<file path="config.mk">
export PLATFORM = ihp-sg13g2
export DESIGN_NAME = rd_sched_wrr
export DESIGN_NICKNAME = d
export VERILOG_FILES = /design/src/rtl/rd_sched_pkg.sv /design/src/rtl/rd_wrr_arb.sv /design/src/rtl/rd_sched_wrr.sv
export SDC_FILE = /design/constraint.sdc
export NUM_CORES = 1
export LEC_CHECK = 0
export BUFFER_PORTS_ARGS = -buffer_cell sg13g2_buf_2
export CAP_MARGIN = 25
export CELL_PAD_IN_SITES_DETAIL_PLACEMENT = 2
export CELL_PAD_IN_SITES_GLOBAL_PLACEMENT = 2
export CORE_MARGIN = 22
export CORE_UTILIZATION = 33
export DETAILED_ROUTE_END_ITERATION = 7
export GPL_ROUTABILITY_DRIVEN = 0
export MAX_ROUTING_LAYER = Metal4
export PLACE_DENSITY = 0.95
export SLEW_MARGIN = 20
export SYNTH_ARGS = -nofsm -noshare
export SYNTH_HDL_FRONTEND = slang
export SYNTH_SLANG_ARGS = --single-unit
</file>
<file path="constraint.sdc">
create_clock -name clk_i -period 3.09 [get_ports clk_i]
set_clock_uncertainty 0.15 [all_clocks]
set_input_delay 0.7725 -clock clk_i [delete_from_list [all_inputs] [get_ports clk_i]]
set_output_delay 0.7725 -clock clk_i [all_outputs]
set_load 0.005 [all_outputs]
</file>
<file path="src/rtl/rd_sched_pkg.sv">
// Shared definitions for the weighted round-robin read scheduler:
// descriptor layout, FSM state type and cell-count decoding.
package rd_sched_pkg;

    localparam int DESC_W   = 20;
    localparam int ADDR_LSB = 7;
    localparam int CNT_W    = 7;
    localparam int ADDR_W   = DESC_W - ADDR_LSB;

    typedef enum logic {
        S_IDLE = 1'b0,
        S_READ = 1'b1
    } state_t;

    // A zero cell count stands for the maximum frame of 128 cells, so the
    // decoded count is one bit wider and its MSB is set only for that case.
    function automatic logic [CNT_W:0] cnt_decode(input logic [CNT_W-1:0] cnt);
        return {(cnt == '0), cnt};
    endfunction

endpackage

</file>
<file path="src/rtl/rd_wrr_arb.sv">
// Combinational weighted round-robin winner selection. Picks the first
// eligible (non-empty, credit > 0) queue from rr_ptr upward; when no
// non-empty queue has credit it flags a reload and picks the first
// non-empty queue instead.
module rd_wrr_arb
    import rd_sched_pkg::*;
#(
    parameter int N_QUEUES = 4,
    parameter int W_BITS   = 4,
    parameter int QID_W    = $clog2(N_QUEUES)
) (
    input  logic [N_QUEUES-1:0]        empty,
    input  logic [N_QUEUES*W_BITS-1:0] credit,
    input  logic [QID_W-1:0]           rr_ptr,
    output logic                       valid,
    output logic                       reload,
    output logic [QID_W-1:0]           winner
);

    logic [N_QUEUES-1:0] eligible;
    logic [N_QUEUES-1:0] candidate;

    // A queue is eligible only while it holds data and still has credit left.
    always_comb begin
        eligible = '0;
        for (int q = 0; q < N_QUEUES; q++) begin
            eligible[q] = !empty[q] && (credit[q*W_BITS +: W_BITS] != '0);
        end
    end

    assign valid     = (empty != '1);
    assign reload    = valid && (eligible == '0);
    assign candidate = reload ? ~empty : eligible;

    // Rotating priority scan starting at rr_ptr, wrapping modulo N_QUEUES.
    always_comb begin
        int   idx;
        logic found;
        winner = '0;
        found  = 1'b0;
        idx    = 0;
        for (int i = 0; i < N_QUEUES; i++) begin
            idx = int'(rr_ptr) + i;
            if (idx >= N_QUEUES) begin
                idx = idx - N_QUEUES;
            end
            if (!found && candidate[idx]) begin
                winner = QID_W'(idx);
                found  = 1'b1;
            end
        end
    end

endmodule

</file>
<file path="src/rtl/rd_sched_wrr.sv">
// Per-egress-port read scheduler: pops one descriptor per frame from the
// queue chosen by weighted round robin, then issues the frame's cell reads
// one at a time with a req/gnt handshake before arbitrating again.
module rd_sched_wrr
    import rd_sched_pkg::*;
#(
    parameter int N_QUEUES = 4,
    parameter int W_BITS   = 4,
    parameter int QID_W    = $clog2(N_QUEUES)
) (
    input  logic                         clk_i,
    input  logic                         rst_ni,
    input  logic                         cfg_en_i,
    input  logic [N_QUEUES*W_BITS-1:0]   cfg_weight_i,
    input  logic [N_QUEUES-1:0]          q_empty_i,
    input  logic [N_QUEUES*DESC_W-1:0]   q_data_i,
    output logic [N_QUEUES-1:0]          q_pop_o,
    output logic                         rd_req_o,
    output logic [ADDR_W-1:0]            rd_addr_o,
    output logic [QID_W-1:0]             rd_qid_o,
    output logic                         rd_last_o,
    input  logic                         rd_gnt_i,
    output logic                         busy_o
);

    state_t                     state;
    logic [W_BITS-1:0]          credit      [N_QUEUES];
    logic [W_BITS-1:0]          credit_next [N_QUEUES];
    logic [W_BITS-1:0]          weight_eff  [N_QUEUES];
    logic [N_QUEUES*W_BITS-1:0] credit_flat;
    logic [QID_W-1:0]           rr_ptr;
    logic [QID_W-1:0]           rr_next;
    logic [ADDR_W-1:0]          addr;
    logic [CNT_W:0]             remaining;
    logic [QID_W-1:0]           qid;
    logic                       arb_valid;
    logic                       arb_reload;
    logic [QID_W-1:0]           winner;
    logic                       start_frame;
    logic [DESC_W-1:0]          desc;

    rd_wrr_arb #(
        .N_QUEUES (N_QUEUES),
        .W_BITS   (W_BITS),
        .QID_W    (QID_W)
    ) u_arb (
        .empty  (q_empty_i),
        .credit (credit_flat),
        .rr_ptr (rr_ptr),
        .valid  (arb_valid),
        .reload (arb_reload),
        .winner (winner)
    );

    // Flatten credits for the arbiter and treat a zero weight as one.
    always_comb begin
        credit_flat = '0;
        for (int q = 0; q < N_QUEUES; q++) begin
            credit_flat[q*W_BITS +: W_BITS] = credit[q];
            weight_eff[q] = (cfg_weight_i[q*W_BITS +: W_BITS] == '0)
                          ? W_BITS'(1) : cfg_weight_i[q*W_BITS +: W_BITS];
        end
    end

    assign start_frame = (state == S_IDLE) && cfg_en_i && arb_valid;
    assign desc        = q_data_i[int'(winner)*DESC_W +: DESC_W];

    // Credits after a grant: reload first if needed, then charge the winner.
    always_comb begin
        for (int q = 0; q < N_QUEUES; q++) begin
            credit_next[q] = arb_reload ? weight_eff[q] : credit[q];
            if (q == int'(winner)) begin
                credit_next[q] = credit_next[q] - 1'b1;
            end
        end
        if (credit_next[winner] == '0) begin
            rr_next = (winner == QID_W'(N_QUEUES - 1)) ? '0 : winner + 1'b1;
        end else begin
            rr_next = winner;
        end
    end

    // Pop strobe is one-hot on the winner and forced low while in reset.
    always_comb begin
        q_pop_o = '0;
        if (start_frame && rst_ni) begin
            q_pop_o[winner] = 1'b1;
        end
    end

    // Frame sequencing: latch the popped descriptor, then walk its cells.
    always_ff @(posedge clk_i or negedge rst_ni) begin
        if (!rst_ni) begin
            state     <= S_IDLE;
            rr_ptr    <= '0;
            credit    <= '{default: '0};
            addr      <= '0;
            remaining <= '0;
            qid       <= '0;
        end else begin
            case (state)
                S_IDLE: begin
                    if (start_frame) begin
                        addr      <= desc[DESC_W-1:ADDR_LSB];
                        remaining <= cnt_decode(desc[CNT_W-1:0]);
                        qid       <= winner;
                        credit    <= credit_next;
                        rr_ptr    <= rr_next;
                        state     <= S_READ;
                    end
                end
                S_READ: begin
                    if (rd_gnt_i) begin
                        addr      <= addr + 1'b1;
                        remaining <= remaining - 1'b1;
                        if (remaining == (CNT_W+1)'(1)) begin
                            state <= S_IDLE;
                        end
                    end
                end
            endcase
        end
    end

    assign rd_req_o  = (state == S_READ);
    assign busy_o    = (state == S_READ);
    assign rd_addr_o = addr;
    assign rd_qid_o  = qid;
    assign rd_last_o = (state == S_READ) && (remaining == (CNT_W+1)'(1));

endmodule

</file>
==> flow_metrics.env, run 1 <==
export IMPL_diodes=0
export IMPL_worstSetupPathType="input pin to primary output"
export IMPL_fin_crit_ps=2940
export IMPL_slew_violations=0
export IMPL_dieArea_mm2=0.0345
export IMPL_clk_latency_ps=180
export IMPL_fin_nets=725
export IMPL_hold_class="flop to flop"
export IMPL_cts_root_buf="buf_8"
export IMPL_drc=0
export IMPL_dr_pass1_iters=4
export IMPL_ant_nets=0
export IMPL_ys_ff_latch=42
export IMPL_cts_tree="done"
export IMPL_grt_usage=0.121
export IMPL_crit_required_ps=2170
export IMPL_synthMostInstantiatedCell="o21ai_1"
export IMPL_syn_avg_cell_area_um2=13.9
export IMPL_clock_sinks=42
export IMPL_syn_cell_area_mm2=0.00664
export IMPL_vias_per_cell=6.88
export IMPL_worstSetupEndpointType="primary output"
export IMPL_power_leakage_uw=0.755
export IMPL_die_h_um=186
export IMPL_critPathMaxStageDelay_ps=210
export IMPL_synth_top_cells_by_count="o21ai_1, nand2_1, dfrbpq_1"
export IMPL_grt_pass1_vias=4454
export IMPL_vias=4300
export IMPL_cp_max_fo=6
export IMPL_cts_setup_buffers=0
export IMPL_drv_fanout=0
export IMPL_rows=37
export IMPL_post_route_period_util=0.952
export IMPL_synthFlopType="dfrbpq_1"
export IMPL_drt_wl_total_um=22300
export IMPL_rsz0062_at_grt="false"
export IMPL_cts_resized_gates=0
export IMPL_maxCapViolations=0
export IMPL_synth_largest_area_cell="dfrbpq_1"
export IMPL_path_cells="buf_2 -> inv_1 -> a221oi_1 -> a21o_1 -> o21ai_1 -> o21ai_1 -> buf_2 -> buf_1 -> nor3_1 -> buf_2"
export IMPL_ys_seq_area_frac=0.310
export IMPL_yosysWarnings=1
export IMPL_synth_top_area_share=0.310
export IMPL_slowest_stage="o21ai_1"
export IMPL_avgRoutedWirePerCell_um=35.7
export IMPL_arrival_ps=2020
export IMPL_die_w_um=186
export IMPL_setup_viol=0
export IMPL_hold_viol=0
export IMPL_layout_drive_gt1_share=0.227
export IMPL_fin_setup_tns_ps=0
export IMPL_final_area_mm2=0.00800
export IMPL_placed_area_mm2=0.00773
export IMPL_max_freq_mhz=340
export IMPL_yosysUniqueCellTypes=33
export IMPL_port_buffer_count=125
export IMPL_timing_slew_headroom=0.840
export IMPL_startpoint_type="input pin"
export IMPL_start_util=0.335
export IMPL_synth_cells=477
export IMPL_cts_made_buffers=9
export IMPL_peakVddDrop_mv=11.1
export IMPL_cts_hold_buf=0
export IMPL_grt_max_degree=9
export IMPL_outcome="completed"
export IMPL_grt_pass1_wl_um=33500
export IMPL_drt_initial_drc_count=292
export IMPL_syn_nets=581
export IMPL_antenna_found_initial=0
export IMPL_worst_slew_pin_slew_ps=400
export IMPL_htree_levels=3
export IMPL_crit_top_cell="buf_2"
export IMPL_pin_count=126
export IMPL_gr_total_overflow=0
export IMPL_area_growth_syn_to_layout_pct=20.4
export IMPL_clk_path_buf_depth=2
export IMPL_synthTopCellsByArea="dfrbpq_1, o21ai_1, mux4_1"
export IMPL_p_per_area_mw_per_mm2=398
export IMPL_hpwl_um=18600
export IMPL_path_clk_slew_ps=30
export IMPL_core_area_mm2=0.0198
export IMPL_n_tap_cell=0
cell usage in the layout (no fill, tap or decap), types with 5 or more instances in the layout:
| cell type | netlist | layout |
|---|---|---|
| buf_2 | 7 | 129 |
| o21ai_1 | 59 | 59 |
| nand2_1 | 49 | 49 |
| buf_1 | 25 | 45 |
| dfrbpq_1 | 42 | 42 |
| inv_1 | 35 | 41 |
| a21oi_1 | 32 | 32 |
| nor2_1 | 27 | 27 |
| a221oi_1 | 22 | 22 |
| and2_1 | 19 | 19 |
| a21o_1 | 17 | 17 |
| nor3_1 | 16 | 16 |
| a22oi_1 | 16 | 16 |
| mux2_1 | 15 | 15 |
| nand3_1 | 14 | 14 |
| mux4_1 | 13 | 13 |
| buf_8 | 1 | 9 |
| nand2b_1 | 8 | 8 |
| nor4_1 | 7 | 7 |
| and4_1 | 6 | 6 |
| nand4_1 | 6 | 6 |
| or3_1 | 5 | 5 |
| or2_1 | 5 | 5 |
| and3_1 | 5 | 5 |
power breakdown:
group          internal, uW  total, uW  switching, uW
logic                   701       1560            863
clock network           220        382            161
registers              1070       1240            164
total                  2000       3180           1190
layer usage:
metal / wire length, um / track usage / vias up / share of wire
Metal3: 8430 / 0.116 / 139 / 0.38
Metal1: - / - / 2064 / -
Metal4: 938 / 0.00159 / 0 / 0.042
Metal2: 12900 / 0.246 / 2097 / 0.58
Metal5: 0 / - / - / 0
final cells by class:
| cell class | instances | area [um^2] |
|---|---|---|
| Clock buffer | 9 | 212 |
| Clock inverter | 6 | 32.7 |
| Fill cell | 1411 | 11800 |
| Inverter | 35 | 191 |
| Multi-Input combinational cell | 359 | 4010 |
| Sequential cell | 42 | 2060 |
| Timing Repair Buffer | 174 | 1500 |
flip-flops by register name, indices dropped and copies added, names as in the netlist:
| name | count |
|---|---|
| rd_qid_o | 2 |
| rd_addr_o | 13 |
| credit | 16 |
| busy_o | 1 |
| rr_ptr | 2 |
| remaining | 8 |
final timing paths:
path / startpoint / endpoint / slack, ps / depth (start not counted)
hold reg to reg: rd_qid_o[0] / rd_qid_o[0] / 170 / 2
setup reg to reg: credit[7] / credit[14] / 500 / 12
min in group asynchronous: rst_ni / rd_qid_o[1] / 630 / 1
setup / recovery: q_empty_i[0] / q_pop_o[3] / 150 / 10
hold / removal: rd_qid_o[0] / rd_qid_o[0] / 170 / 2
max in group asynchronous: rst_ni / busy_o / 1050 / 5
worst max-delay path, delay by kind of cell:
kind / cells / cell delay (ps)
compound gates: 4 / 590
simple gates: 1 / 110
buf+inv: 5 / 530
cell families (layout without fill, tap and decap cells):
logic type      after synthesis  after routing  synth area share
xor+xnor                      5              5            0.0109
flops                        42             42             0.310
simple gates                180            180             0.246
buf+inv                      76            224            0.0866
mux                          28             28             0.116
compound gates              146            146             0.231
metrics by stage:
| stage | std cells | power, uW | hold WS, ps | utilization | worst slack [ps] |
|---|---|---|---|---|---|
| 6_report | 625 | 3180 | 166 | 0.404 | 147 |
| 2_1_floorplan | 477 | 2300 | 120 | - | 206 |
| 3_5_place_dp | 607 | 2770 | 151 | 0.390 | 15.7 |
| 4_1_cts | 622 | 3170 | 161 | 0.403 | 60.7 |
| 3_3_place_gp | 607 | 2670 | 127 | 0.390 | 191 |
| 5_1_grt | 625 | 3380 | 189 | 0.404 | 59.1 |
Note: power is estimated with default switching activity, not from simulation.
==> inputs of run 2 (changes only) <==
Settings changed: CELL_PAD_IN_SITES_DETAIL_PLACEMENT 2 to default, CELL_PAD_IN_SITES_GLOBAL_PLACEMENT 2 to default, CORE_UTILIZATION 33 to 54.
==> run 2 against run 1 <==
- clock-buffer cell count did not move
- sequential share of layout area grew 0.30 points
- critical path depth shrank 1
- critical path type unchanged
- die area decreased by 31%
- critical endpoint unchanged
- cell count shrank 0.16%
- clock power decreased by 36%
==> flow_metrics.env, run 2 (synthesized netlist as in run 1, its figures left out) <==
export IMPL_layout_common_cells="buf_2, o21ai_1, nand2_1"
export IMPL_rows=29
export IMPL_power_leakage_uw=0.310
export IMPL_outcome="completed"
export IMPL_rrSetupSlack_ps=460
export IMPL_rsz0062_at_grt="false"
export IMPL_cts_root_buf="buf_4"
export IMPL_clk_path_buf_depth=2
export IMPL_drt_wl_total_um=18000
export IMPL_grt_usage=0.140
export IMPL_drt_initial_drc_count=427
export IMPL_grt_pass1_vias=4090
export IMPL_arrival_ps=2010
export IMPL_cts_resized_gates=0
export IMPL_dr_pass1_iters=7
export IMPL_startpoint_type="input pin"
export IMPL_fin_crit_ps=2940
export IMPL_drv_fanout=0
export IMPL_crit_required_ps=2170
export IMPL_worst_slew_pin_slew_ps=329
export IMPL_n_tap_cell=0
export IMPL_endpoint="q_pop_o[3]"
export IMPL_vias_per_cell=6.87
export IMPL_hpwl_um=15100
export IMPL_layout_drive_gt1_share=0.224
export IMPL_peakVddDrop_mv=3.68
export IMPL_drc=0
export IMPL_timing_slew_headroom=0.869
export IMPL_grtUsagemetal3=0.137
export IMPL_top_usage_layer="Metal2"
export IMPL_setup_viol=0
export IMPL_maxCapViolations=0
export IMPL_grt_pass1_wl_um=27600
export IMPL_cts_setup_buffers=0
export IMPL_htree_levels=3
export IMPL_regArea_mm2=0.00206
export IMPL_fillers=618
export IMPL_metal3_length_um=7220
export IMPL_core_area_mm2=0.0121
export IMPL_antenna_found_initial=0
export IMPL_fin_setup_tns_ps=0
export IMPL_slew_violations=0
export IMPL_port_buffer_count=125
export IMPL_max_freq_mhz=341
export IMPL_hold_class="flop to flop"
export IMPL_cts_tree="done"
export IMPL_dr_wl_metal4_um=1460
export IMPL_critPathLaunch="q_empty_i[2]"
export IMPL_gr_total_overflow=0
export IMPL_diodes=0
export IMPL_clk_latency_ps=230
export IMPL_die_h_um=155
export IMPL_metal2_usage=0.275
export IMPL_worstSetupEndpointType="primary output"
export IMPL_total_power_uw=2970
export IMPL_p_per_area_mw_per_mm2=376
export IMPL_reg2reg_from="credit[7]"
export IMPL_path_clk_slew_ps=40
export IMPL_drt_metal2_wl_um=9350
export IMPL_start_util=0.549
export IMPL_multi_input_area_mm2=0.00401
export IMPL_clock_sinks=42
export IMPL_regMostFlops="credit"
export IMPL_vias=4284
export IMPL_post_route_period_util=0.950
export IMPL_largest_reg_flops=16
export IMPL_fin_nets=724
export IMPL_cp_max_fo=8
export IMPL_use_metal4=0.00713
export IMPL_hold_viol=0
export IMPL_grt_max_degree=9
export IMPL_ant_nets=0
export IMPL_worstReg2RegEnd="credit[14]"
export IMPL_ff2ff_path_depth=13
export IMPL_die_w_um=155
export IMPL_area_growth_syn_to_layout_pct=19.0
export IMPL_dieArea_mm2=0.0240
export IMPL_worstSetupPathType="input pin to primary output"
export IMPL_cts_hold_buf=0
export IMPL_cts_made_buffers=9
export IMPL_final_common_cell="buf_2"
export IMPL_pin_count=126
export IMPL_avgRoutedWirePerCell_um=28.9
-- run 2: power breakdown --
part | total [uW] | switching (uW) | internal (uW)
registers | 1230 | 162 | 1070
logic | 1500 | 801 | 696
clock network | 244 | 131 | 113
total | 2970 | 1090 | 1880
-- run 2: metal layers --
layer	part of all wire	vias to the layer above
Metal1	-	2063
Metal2	0.52	1962
Metal3	0.40	259
Metal4	0.081	0
Metal5	0	-
-- run 2: critical path, stage by stage --
cell and delay [ps]:
buf_2 70, inv_1 120, a221oi_1 130, a21o_1 190, o21ai_1 220, o21ai_1 150, buf_2 130, nor3_1 120
buf_2 120
-- run 2: worst min path at each step --
stage | from | end | slack (ps) | cells past startpoint
after floorplan | rd_qid_o[0] | rd_qid_o[0] | 120 | 2
after global placement | rd_qid_o[0] | rd_qid_o[0] | 120 | 2
after detailed placement | rd_qid_o[1] | rd_qid_o[1] | 130 | 2
after CTS | rd_qid_o[1] | rd_qid_o[1] | 140 | 2
after global routing | rd_qid_o[1] | rd_qid_o[1] | 160 | 2
final | rd_qid_o[1] | rd_qid_o[1] | 140 | 2
-- run 2: layout make-up --
| type | count | share of cell area |
|---|---|---|
| multi-input combinational | 359 | 0.507 |
| sequential | 42 | 0.260 |
| timing repair buffer | 173 | 0.188 |
| inverter | 35 | 0.0241 |
| clock buffer | 9 | 0.0165 |
| clock inverter | 6 | 0.00413 |
-- run 2: through the flow --
step / util / hold slack (ps) / worst slack (ps) / area (um^2) / cells
after global routing: 0.653 / 164 / 7.98 / 7910 / 624
after CTS: 0.652 / 140 / 121 / 7890 / 622
after detailed placement: 0.639 / 128 / 125 / 7730 / 607
after global placement: 0.639 / 123 / 196 / 7730 / 607
final: 0.653 / 139 / 155 / 7910 / 624
after floorplan: - / 120 / 206 / 6640 / 477
